<file path="config.mk">
export PLATFORM = asap7
export DESIGN_NAME = alu_issue_ctrl
export DESIGN_NICKNAME = d
export VERILOG_FILES = /design/src/rtl/alu_issue_ctrl_pkg.sv /design/src/rtl/alu_issue_skid.sv /design/src/rtl/alu_issue_ctrl.sv
export SDC_FILE = /design/constraint.sdc
export NUM_CORES = 1
export LEC_CHECK = 0
export BUFFER_PORTS_ARGS = -buffer_cell BUFx2_ASAP7_75t_R
export CAP_MARGIN = 20
export CORE_ASPECT_RATIO = 1.4
export CORE_MARGIN = 1
export CORE_UTILIZATION = 50
export CORNER = TC
export CTS_CLUSTER_SIZE = 12
export DETAILED_ROUTE_END_ITERATION = 10
export PLACE_DENSITY = 0.8
export SETUP_SLACK_MARGIN = 30.0
export SYNTH_ARGS = -nofsm -noshare
export SYNTH_HDL_FRONTEND = slang
export SYNTH_HIERARCHICAL = 1
export SYNTH_MINIMUM_KEEP_SIZE = 0
export SYNTH_SLANG_ARGS = --single-unit
</file>
<file path="constraint.sdc">
# times in ps, capacitances in fF
create_clock -name clk -period 340 [get_ports clk]
set_input_delay 34 -clock clk [delete_from_list [all_inputs] [get_ports clk]]
set_output_delay 34 -clock clk [all_outputs]
set_load 1 [all_outputs]
</file>
<file path="src/rtl/alu_issue_ctrl_pkg.sv">
// Shared definitions for the ALU issue controller.
//   - One-hot FSM state encoding, built from per-phase bit positions.
//   - Default "no operation" opcode.
//   - next_phase(): picks the next enabled phase after the current one.
//     Phases that are not enabled are skipped in the same cycle.
package alu_issue_ctrl_pkg;

  // Bit positions of each phase inside the one-hot state vector.
  localparam int unsigned PH_IDLE = 0;
  localparam int unsigned PH_LOAD = 1;
  localparam int unsigned PH_EXEC = 2;
  localparam int unsigned PH_READ = 3;
  localparam int unsigned PH_RESP = 4;
  localparam int unsigned N_ST    = 5;

  localparam logic [4:0] NOP_OP_DEF = 5'h00;

  typedef enum logic [N_ST-1:0] {
    ST_IDLE = 5'(1 << PH_IDLE),
    ST_LOAD = 5'(1 << PH_LOAD),
    ST_EXEC = 5'(1 << PH_EXEC),
    ST_READ = 5'(1 << PH_READ),
    ST_RESP = 5'(1 << PH_RESP)
  } state_t;

  // Only meaningful from IDLE, LOAD or EXEC. Returns IDLE when nothing
  // further is enabled, which also covers a command with no phases at all.
  function automatic state_t next_phase(input state_t from,
                                        input logic   has_load,
                                        input logic   has_exec,
                                        input logic   has_rd);
    if (from == ST_IDLE && has_load)
      return ST_LOAD;
    if ((from == ST_IDLE || from == ST_LOAD) && has_exec)
      return ST_EXEC;
    if (has_rd)
      return ST_READ;
    return ST_IDLE;
  endfunction

endpackage

</file>
<file path="src/rtl/alu_issue_skid.sv">
// One-entry registered command buffer {op, data, arg, load, loadu, rd}.
// Input side is ready only while the entry is empty; the output side
// presents the stored command until the consumer takes it.
// Ports:
//   clk, rst                  clock, synchronous active-high reset
//   in_valid/in_ready/in_*    upstream command handshake and fields
//   out_valid/out_ready/out_* downstream command handshake and fields
module alu_issue_skid #(
  parameter int DATA_W = 16,
  parameter int OP_W   = 5
) (
  input  logic              clk,
  input  logic              rst,
  input  logic              in_valid,
  output logic              in_ready,
  input  logic [OP_W-1:0]   in_op,
  input  logic [DATA_W-1:0] in_data,
  input  logic [DATA_W-1:0] in_arg,
  input  logic              in_load,
  input  logic              in_loadu,
  input  logic              in_rd,
  output logic              out_valid,
  input  logic              out_ready,
  output logic [OP_W-1:0]   out_op,
  output logic [DATA_W-1:0] out_data,
  output logic [DATA_W-1:0] out_arg,
  output logic              out_load,
  output logic              out_loadu,
  output logic              out_rd
);

  logic full;

  assign in_ready  = ~full;
  assign out_valid = full;

  always_ff @(posedge clk) begin
    if (rst) begin
      full <= 1'b0;
    end else if (in_valid && !full) begin
      full <= 1'b1;
    end else if (full && out_ready) begin
      full <= 1'b0;
    end
  end

  always_ff @(posedge clk) begin
    if (in_valid && !full) begin
      out_op    <= in_op;
      out_data  <= in_data;
      out_arg   <= in_arg;
      out_load  <= in_load;
      out_loadu <= in_loadu;
      out_rd    <= in_rd;
    end
  end

endmodule

</file>
<file path="src/rtl/alu_issue_ctrl.sv">
// ALU issue controller: accepts ALU commands over valid/ready, sequences
// the LOAD / EXEC / READ phases onto the ALU strobe interface, captures
// the accumulator/flag in READ and returns them over valid/ready.
// Build option: ALU_ISSUE_SKID_EN adds a one-entry command buffer so one
// command can be accepted while a transaction is in flight.
// Ports:
//   clk, rst                       clock, synchronous active-high reset
//   cmd_valid/cmd_ready            command handshake
//   cmd_op/data/arg/load/loadu/rd  command fields
//   alu_opcode/operand             registered ALU opcode and operand
//   alu_write/writeu/read          registered one-hot ALU strobes
//   alu_accout/alu_flag            ALU result inputs (valid during READ)
//   rsp_valid/rsp_ready            response handshake
//   rsp_data/rsp_flag              captured ALU result
//   busy                           FSM not in IDLE
module alu_issue_ctrl import alu_issue_ctrl_pkg::*; #(
  parameter int              DATA_W = 16,
  parameter int              OP_W   = 5,
  parameter logic [OP_W-1:0] NOP_OP = OP_W'(NOP_OP_DEF)
) (
  input  logic              clk,
  input  logic              rst,
  input  logic              cmd_valid,
  output logic              cmd_ready,
  input  logic [OP_W-1:0]   cmd_op,
  input  logic [DATA_W-1:0] cmd_data,
  input  logic [DATA_W-1:0] cmd_arg,
  input  logic              cmd_load,
  input  logic              cmd_loadu,
  input  logic              cmd_rd,
  output logic [OP_W-1:0]   alu_opcode,
  output logic [DATA_W-1:0] alu_operand,
  output logic              alu_write,
  output logic              alu_writeu,
  output logic              alu_read,
  input  logic [DATA_W-1:0] alu_accout,
  input  logic              alu_flag,
  output logic              rsp_valid,
  input  logic              rsp_ready,
  output logic [DATA_W-1:0] rsp_data,
  output logic              rsp_flag,
  output logic              busy
);

  state_t state, state_n;

  // Command as seen by the FSM (buffered or direct).
  logic              src_valid, src_ready;
  logic [OP_W-1:0]   src_op;
  logic [DATA_W-1:0] src_data, src_arg;
  logic              src_load, src_loadu, src_rd;

  // Command latched for the duration of the transaction.
  logic [OP_W-1:0]   cur_op;
  logic [DATA_W-1:0] cur_data, cur_arg;
  logic              cur_load, cur_loadu, cur_rd;

  // Command fields used to plan the next phase.
  logic              accept;
  logic [OP_W-1:0]   sel_op;
  logic [DATA_W-1:0] sel_data, sel_arg;
  logic              sel_load, sel_loadu, sel_rd, sel_wr, sel_ex;

  // Next-cycle ALU drive, registered below.
  logic [OP_W-1:0]   opcode_n;
  logic [DATA_W-1:0] operand_n;
  logic              write_n, writeu_n, read_n;

  assign src_ready = (state == ST_IDLE);

`ifdef ALU_ISSUE_SKID_EN
  logic skid_in_ready;

  alu_issue_skid #(
    .DATA_W (DATA_W),
    .OP_W   (OP_W)
  ) u_skid (
    .clk       (clk),
    .rst       (rst),
    .in_valid  (cmd_valid),
    .in_ready  (skid_in_ready),
    .in_op     (cmd_op),
    .in_data   (cmd_data),
    .in_arg    (cmd_arg),
    .in_load   (cmd_load),
    .in_loadu  (cmd_loadu),
    .in_rd     (cmd_rd),
    .out_valid (src_valid),
    .out_ready (src_ready),
    .out_op    (src_op),
    .out_data  (src_data),
    .out_arg   (src_arg),
    .out_load  (src_load),
    .out_loadu (src_loadu),
    .out_rd    (src_rd)
  );

  assign cmd_ready = skid_in_ready & ~rst;
`else
  assign src_valid = cmd_valid;
  assign src_op    = cmd_op;
  assign src_data  = cmd_data;
  assign src_arg   = cmd_arg;
  assign src_load  = cmd_load;
  assign src_loadu = cmd_loadu;
  assign src_rd    = cmd_rd;
  assign cmd_ready = src_ready & ~rst;
`endif

  assign accept = src_valid & src_ready;

  // On the accept cycle the latch is not yet loaded, so plan from the
  // incoming command; afterwards plan from the latched copy.
  always_comb begin
    sel_op    = accept ? src_op    : cur_op;
    sel_data  = accept ? src_data  : cur_data;
    sel_arg   = accept ? src_arg   : cur_arg;
    sel_load  = accept ? src_load  : cur_load;
    sel_loadu = accept ? src_loadu : cur_loadu;
    sel_rd    = accept ? src_rd    : cur_rd;
    sel_wr    = sel_load | sel_loadu;
    sel_ex    = (sel_op != NOP_OP);
  end

  always_comb begin
    state_n   = state;
    opcode_n  = NOP_OP;
    operand_n = '0;
    write_n   = 1'b0;
    writeu_n  = 1'b0;
    read_n    = 1'b0;

    case (state)
      ST_IDLE: if (accept) state_n = next_phase(ST_IDLE, sel_wr, sel_ex, sel_rd);
      ST_LOAD: state_n = next_phase(ST_LOAD, sel_wr, sel_ex, sel_rd);
      ST_EXEC: state_n = next_phase(ST_EXEC, sel_wr, sel_ex, sel_rd);
      ST_READ: state_n = ST_RESP;
      ST_RESP: if (rsp_ready) state_n = ST_IDLE;
      default: state_n = ST_IDLE;
    endcase

    // ALU outputs are registered, so they are decoded from the state
    // being entered; this keeps the strobes aligned with the phase.
    case (state_n)
      ST_LOAD: begin
        operand_n = sel_data;
        write_n   = sel_load;
        writeu_n  = ~sel_load & sel_loadu;
      end
      ST_EXEC: begin
        opcode_n  = sel_op;
        operand_n = sel_arg;
      end
      ST_READ: read_n = 1'b1;
      default: ;
    endcase
  end

  // Stage boundary: FSM state, ALU drive and captured response.
  always_ff @(posedge clk) begin
    if (rst) begin
      state       <= ST_IDLE;
      alu_opcode  <= NOP_OP;
      alu_operand <= '0;
      alu_write   <= 1'b0;
      alu_writeu  <= 1'b0;
      alu_read    <= 1'b0;
      rsp_data    <= '0;
      rsp_flag    <= 1'b0;
    end else begin
      state       <= state_n;
      alu_opcode  <= opcode_n;
      alu_operand <= operand_n;
      alu_write   <= write_n;
      alu_writeu  <= writeu_n;
      alu_read    <= read_n;
      if (state == ST_READ) begin
        rsp_data <= alu_accout;
        rsp_flag <= alu_flag;
      end
    end
  end

  always_ff @(posedge clk) begin
    if (accept) begin
      cur_op    <= src_op;
      cur_data  <= src_data;
      cur_arg   <= src_arg;
      cur_load  <= src_load;
      cur_loadu <= src_loadu;
      cur_rd    <= src_rd;
    end
  end

  // Masked during reset so a pending response is never offered.
  assign rsp_valid = (state == ST_RESP) & ~rst;
  assign busy      = (state != ST_IDLE) & ~rst;

endmodule

</file>
* Yosys cells after proc, flatten, opt, wreduce, memory -nomap -nowiden
Cells that the tools add are included.
Word-level totals: flip-flop bits (word level) 86, input port bits 61, output and inout port bits 44
Cells by class: eq/ne operators 9, mux-type cells 39, bitwise logic cells 10, reductions and logical operators 3
Operator list (number):
- $mux W5 | 15
- $mux W16 | 2
- $pmux W16 S2 | 1
- $pmux W5 S5 | 1
- $mux W1 | 20
- $eq A5 B2 Y1 const B | 2
- $eq A5 B3 Y1 const B | 2
- $eq A5 B4 Y1 const B | 2
- $and A1 B1 Y1 | 5
- $eq A5 B1 Y1 const B | 1
- $eq A5 B5 Y1 const B | 1
- $ne A5 B1 Y1 const B | 1
- $reduce_bool A5 Y1 | 1
- $not A1 Y1 | 4
- $reduce_or A2 Y1 | 2
- $or A1 B1 Y1 | 1

* Logic depth before layout (Yosys ltp)
word-level depth 22, depth in mapped cells 7, depth with buffers taken out 5

* Least setup slack after synthesis
OpenSTA, ideal clock, no wires.
path kind register -> register, start reg state[4], end reg alu_operand[1], data arrival time 256.9 ps, data required time 320.7 ps, setup slack 63.8 ps, stages on the path, launching flop included 7, path buffers 1, cells stage by stage DFFHQNx1 NAND2x2 OR4x1 NAND2x1 AND3x2 BUFx3 AO22x2
On the way: cells in the longest elaborated chain, start to end 15
Ends and longest elaborated chain:
- start: declaration | line alu_issue_ctrl.sv:45 | state_t state, state_n;
- start signal: assignment | line alu_issue_ctrl.sv:171 | state <= state_n;
- $eq A5 B1 Y1 | line alu_issue_ctrl.sv:69, alu_issue_ctrl.sv:133
- $and A1 B1 Y1 | line alu_issue_ctrl.sv:110 | assign accept = src_valid & src_ready;
- $mux W1 | line alu_issue_ctrl.sv:120 | sel_rd = accept ? src_rd : cur_rd;
- $mux W1 (2 in series) | line alu_issue_ctrl_pkg.sv:36 | if (has_rd)
- $mux W1 | line alu_issue_ctrl_pkg.sv:34 | if ((from == ST_IDLE || from == ST_LOAD) && has_exec)
- $mux W1 | line alu_issue_ctrl.sv:134 | ST_IDLE: if (accept) state_n = next_phase(ST_IDLE, sel_wr, sel_ex, sel_rd);
- $mux W1 | line alu_issue_ctrl.sv:133 | case (state)
- $mux W5 | line alu_issue_ctrl_pkg.sv:38 | return ST_IDLE;
- $mux W5 | line alu_issue_ctrl_pkg.sv:36
- $mux W5 | line alu_issue_ctrl_pkg.sv:34
- $mux W5 | line alu_issue_ctrl.sv:134
- $pmux W5 S5 | line alu_issue_ctrl.sv:133
- $eq A5 B3 Y1 / $eq A5 B2 Y1 (equally long branches) | line alu_issue_ctrl.sv:144 | case (state_n)
- $pmux W16 S2 (*) | line alu_issue_ctrl.sv:144
- end signal: assignment | line alu_issue_ctrl.sv:173 | alu_operand <= operand_n;
- end: declaration | line alu_issue_ctrl.sv:32 | output logic [DATA_W-1:0] alu_operand,
Mark *: on every way between the ends. The rest lies on a longest branch, timed or not. The select of a mux whose other input is x is not followed. A chain may end at the register's enable or synchronous reset.

* Final worst setup path
start reg state[0], end out rsp_valid
On the way: cells in the longest elaborated chain, start to end 2
Ends and longest elaborated chain:
- $eq A5 B5 Y1 | line alu_issue_ctrl.sv:196 | assign rsp_valid = (state == ST_RESP) & ~rst;
- $and A1 B1 Y1 | line alu_issue_ctrl.sv:196
- end: declaration | line alu_issue_ctrl.sv:38 | output logic rsp_valid,
No other way between the ends.

==> impl_metrics.yaml <==
layout:
  antenna_cells_inserted: 0
  fin_area_um2: 52.6
  final_nets: 499
  drive_gt1_share_pct: 60.9
  area_growth_syn_to_layout_pct: 38.3
grt:
  busiest_layer: "M2"
  grt_pass1_wl_mm: 1.28
  grt_use_m2_pct: 16.9
  gr-total-overflow: 0
  gr-usage-all-layers_pct: 8.69
  grt_pass1_vias: 2939
  m3_usage_pct: 16.8
  m4_usage_pct: 5.00
  grt_max_degree: 36
yosys:
  synth_common_cells: "DFFHQNx1, INVx1, NAND2x1"
  yosysMostFrequentCell: "DFFHQNx1"
  syn_area_um2: 38.0
  ys_seq_area_share_pct: 51.4
  yosysUniqueCellTypes: 27
  synth_warnings: 32
  synth_ff_type: "DFFHQNx1"
  syn_inst: 273
  avgSynthCellArea_um2: 0.139
  yosysTopAreaCellShare_pct: 51.4
  synth_seq_cells: 67
  syn_nets: 334
  yosysTopAreaCell: "DFFHQNx1"
  async_flop_share_pct: 0
  synth_area_leaders: "DFFHQNx1, AO22x2, OA21x2, INVx1, NAND2x1"
detailed_routing:
  remaining_drc_errors: 0
  detail-route-antenna-nets: 0
  drt-wirelength-per-cell_um: 1.59
  drt-initial-drc-count: 31
  firstDrtPassIters: 3
  viasPerCell: 5.78
  drt-total-wl_um: 818
  vias: 2981
timing:
  finClkSkew_ps: 5.85
  setup_viol: 0
  slew_violations: 0
  hold_ws_ps: 6.35
  rsz0062_at_grt: "false"
  min_period_over_period_pct: 87.0
  hold_viol: 0
  maxSlewHeadroom_pct: 61.2
  setup_tns_ps: 0
  period_minus_slack_ps: 296
  fmax_mhz: 3380
  worstMarginPinSlew_ps: 124
clocking:
  clk_path_buf_depth: 2
  clock_latency_ps: 63
  cts_tree: "built"
  htree_levels: 3
  numCtsBuffers: 9
  cts-root-buf: "BUFx2"
  clock-sinks: 67
  path_clk_slew_ps: 30
floorplan:
  rows: 37
  die_w_um: 9.37
  boundaryPins: 105
  start_util_pct: 51.8
  core_area_um2: 73.4
  die_h_um: 12.3
  die_area_um2: 115
placement:
  postPlaceCellArea_um2: 46.8
  dpl.hpwl_um: 539
  io_buffers: 104
  gp_congestion: 0.557
hold_path:
  min_path_type: "input port to flip-flop"
job:
  max_cap_viol_count: 0
setup_path:
  arrival_ps: 262
  crit_path_cell_trace: "INVx1, BUFx3, OR4x1, NOR2x1, BUFx2"
  start_kind: "flip-flop"
  critPathMaxFanout: 7
  crit_family: "flip-flops"
  end_kind: "output pin"
  critPathBufInv: 3
  cp_slowest_cell: "DFFHQNx1"
  path_class: "flip-flop to output pin"
  required_ps: 306
  max_stage_delay_ps: 74
power_and_ir_drop:
  peakVddDrop_v: 0.00228
  p_leak_nw: 49.1
  power-per-cell-area_nw_per_um2: 10100
run_status:
  status: "complete, no violations"
-- layout make-up --
class	instances	area, µm²
Clock buffer	14	1.24
Inverter	51	2.23
Timing Repair Buffer	169	12.5
Fill cell	357	20.8
Sequential cell	67	19.6
Multi-Input combinational cell	140	14.9
Tap cell	74	2.16
Clock inverter	1	0.0729
-- sequential cells by signal (all words and copies together) (netlist names) --
signal	flops
cur_rd	1
cur_arg	16
state	5
alu_opcode	5
cur_op	5
alu_operand	16
rsp_data	16
alu_writeu	1
alu_write	1
rsp_flag	1
-- worst paths after layout --
kind         slack [ps]       start  depth (start not counted)          to
max                  44    state[0]                          5   rsp_valid
min                   6    cmd_load                          4  alu_writeu
max reg2reg          46    state[1]                          6    state[3]
min reg2reg          62  cur_arg[0]                          2  cur_arg[0]
-- logic make-up after synthesis --
family	Yosys count	share of synthesized area, %
AND/OR/NAND/NOR	79	19.7
flip-flops	67	51.4
buffers and inverters	66	9.77
AO/OA/AOI/OAI	60	18.8
XOR/XNOR	1	0.422
-- power breakdown --
part	internal [mW]	leakage [nW]	switching, mW
Sequential	0.273	15.0	0.0132
Combinational	0.0623	32.7	0.0473
Clock	0.0562	1.41	0.0782
-- what timing repair did --
| item | in CTS | in global routing |
|---|---|---|
| endpoints found under the setup margin | 0 | 19 |
| setup buffers | 0 | 1 |
| resized for setup | 0 | 2 |
| hold endpoints to repair | 40 | 11 |
| hold buffers | 48 | 11 |
-- cell usage in the layout (no fill, tap or decap), drive strengths merged --
master / n
XNOR2: 1
AND5: 2
AND4: 2
OA21: 22
AOI21: 2
OR4: 8
BUF: 183
OR2: 19
INV: 52
NOR2: 4
DFFHQN: 67
OR3: 2
AO21: 1
AO22: 16
NAND2: 26
AND3: 8
OR5: 2
AOI22: 1
AND2: 6
OA211: 17
AO32: 1
-- per-layer routing --
| metal | up-vias | wire, µm |
|---|---|---|
| M7 | - | 0 |
| M6 | 0 | 0 |
| M5 | 0 | 52 |
| M4 | 50 | 95 |
| M3 | 194 | 380 |
| M2 | 1514 | 289 |
| M1 | 1223 | - |
-- stage by stage --
| step | setup slack (ps) | instances | total power [mW] | utilization [%] |
|---|---|---|---|---|
| after global placement | 39.5 | 441 | 0.391 | 63.8 |
| after detailed placement | 34.7 | 441 | 0.392 | 63.8 |
| final | 44.0 | 516 | 0.530 | 71.7 |
| after CTS | 35.6 | 504 | 0.528 | 70.3 |
| after global routing | 32.7 | 516 | 0.546 | 71.7 |
| after floorplan | 63.8 | 273 | 0.370 | - |
-- worst register-to-register path, stage by stage, from the launching register on --
cell and delay, ps:
DFFHQNx1 79, NAND2x2 24, OR4x1 55, BUFx6f 38, NAND2x1 33, AND3x1 29, AO32x1 25
Power figures use the tool's default switching activity.
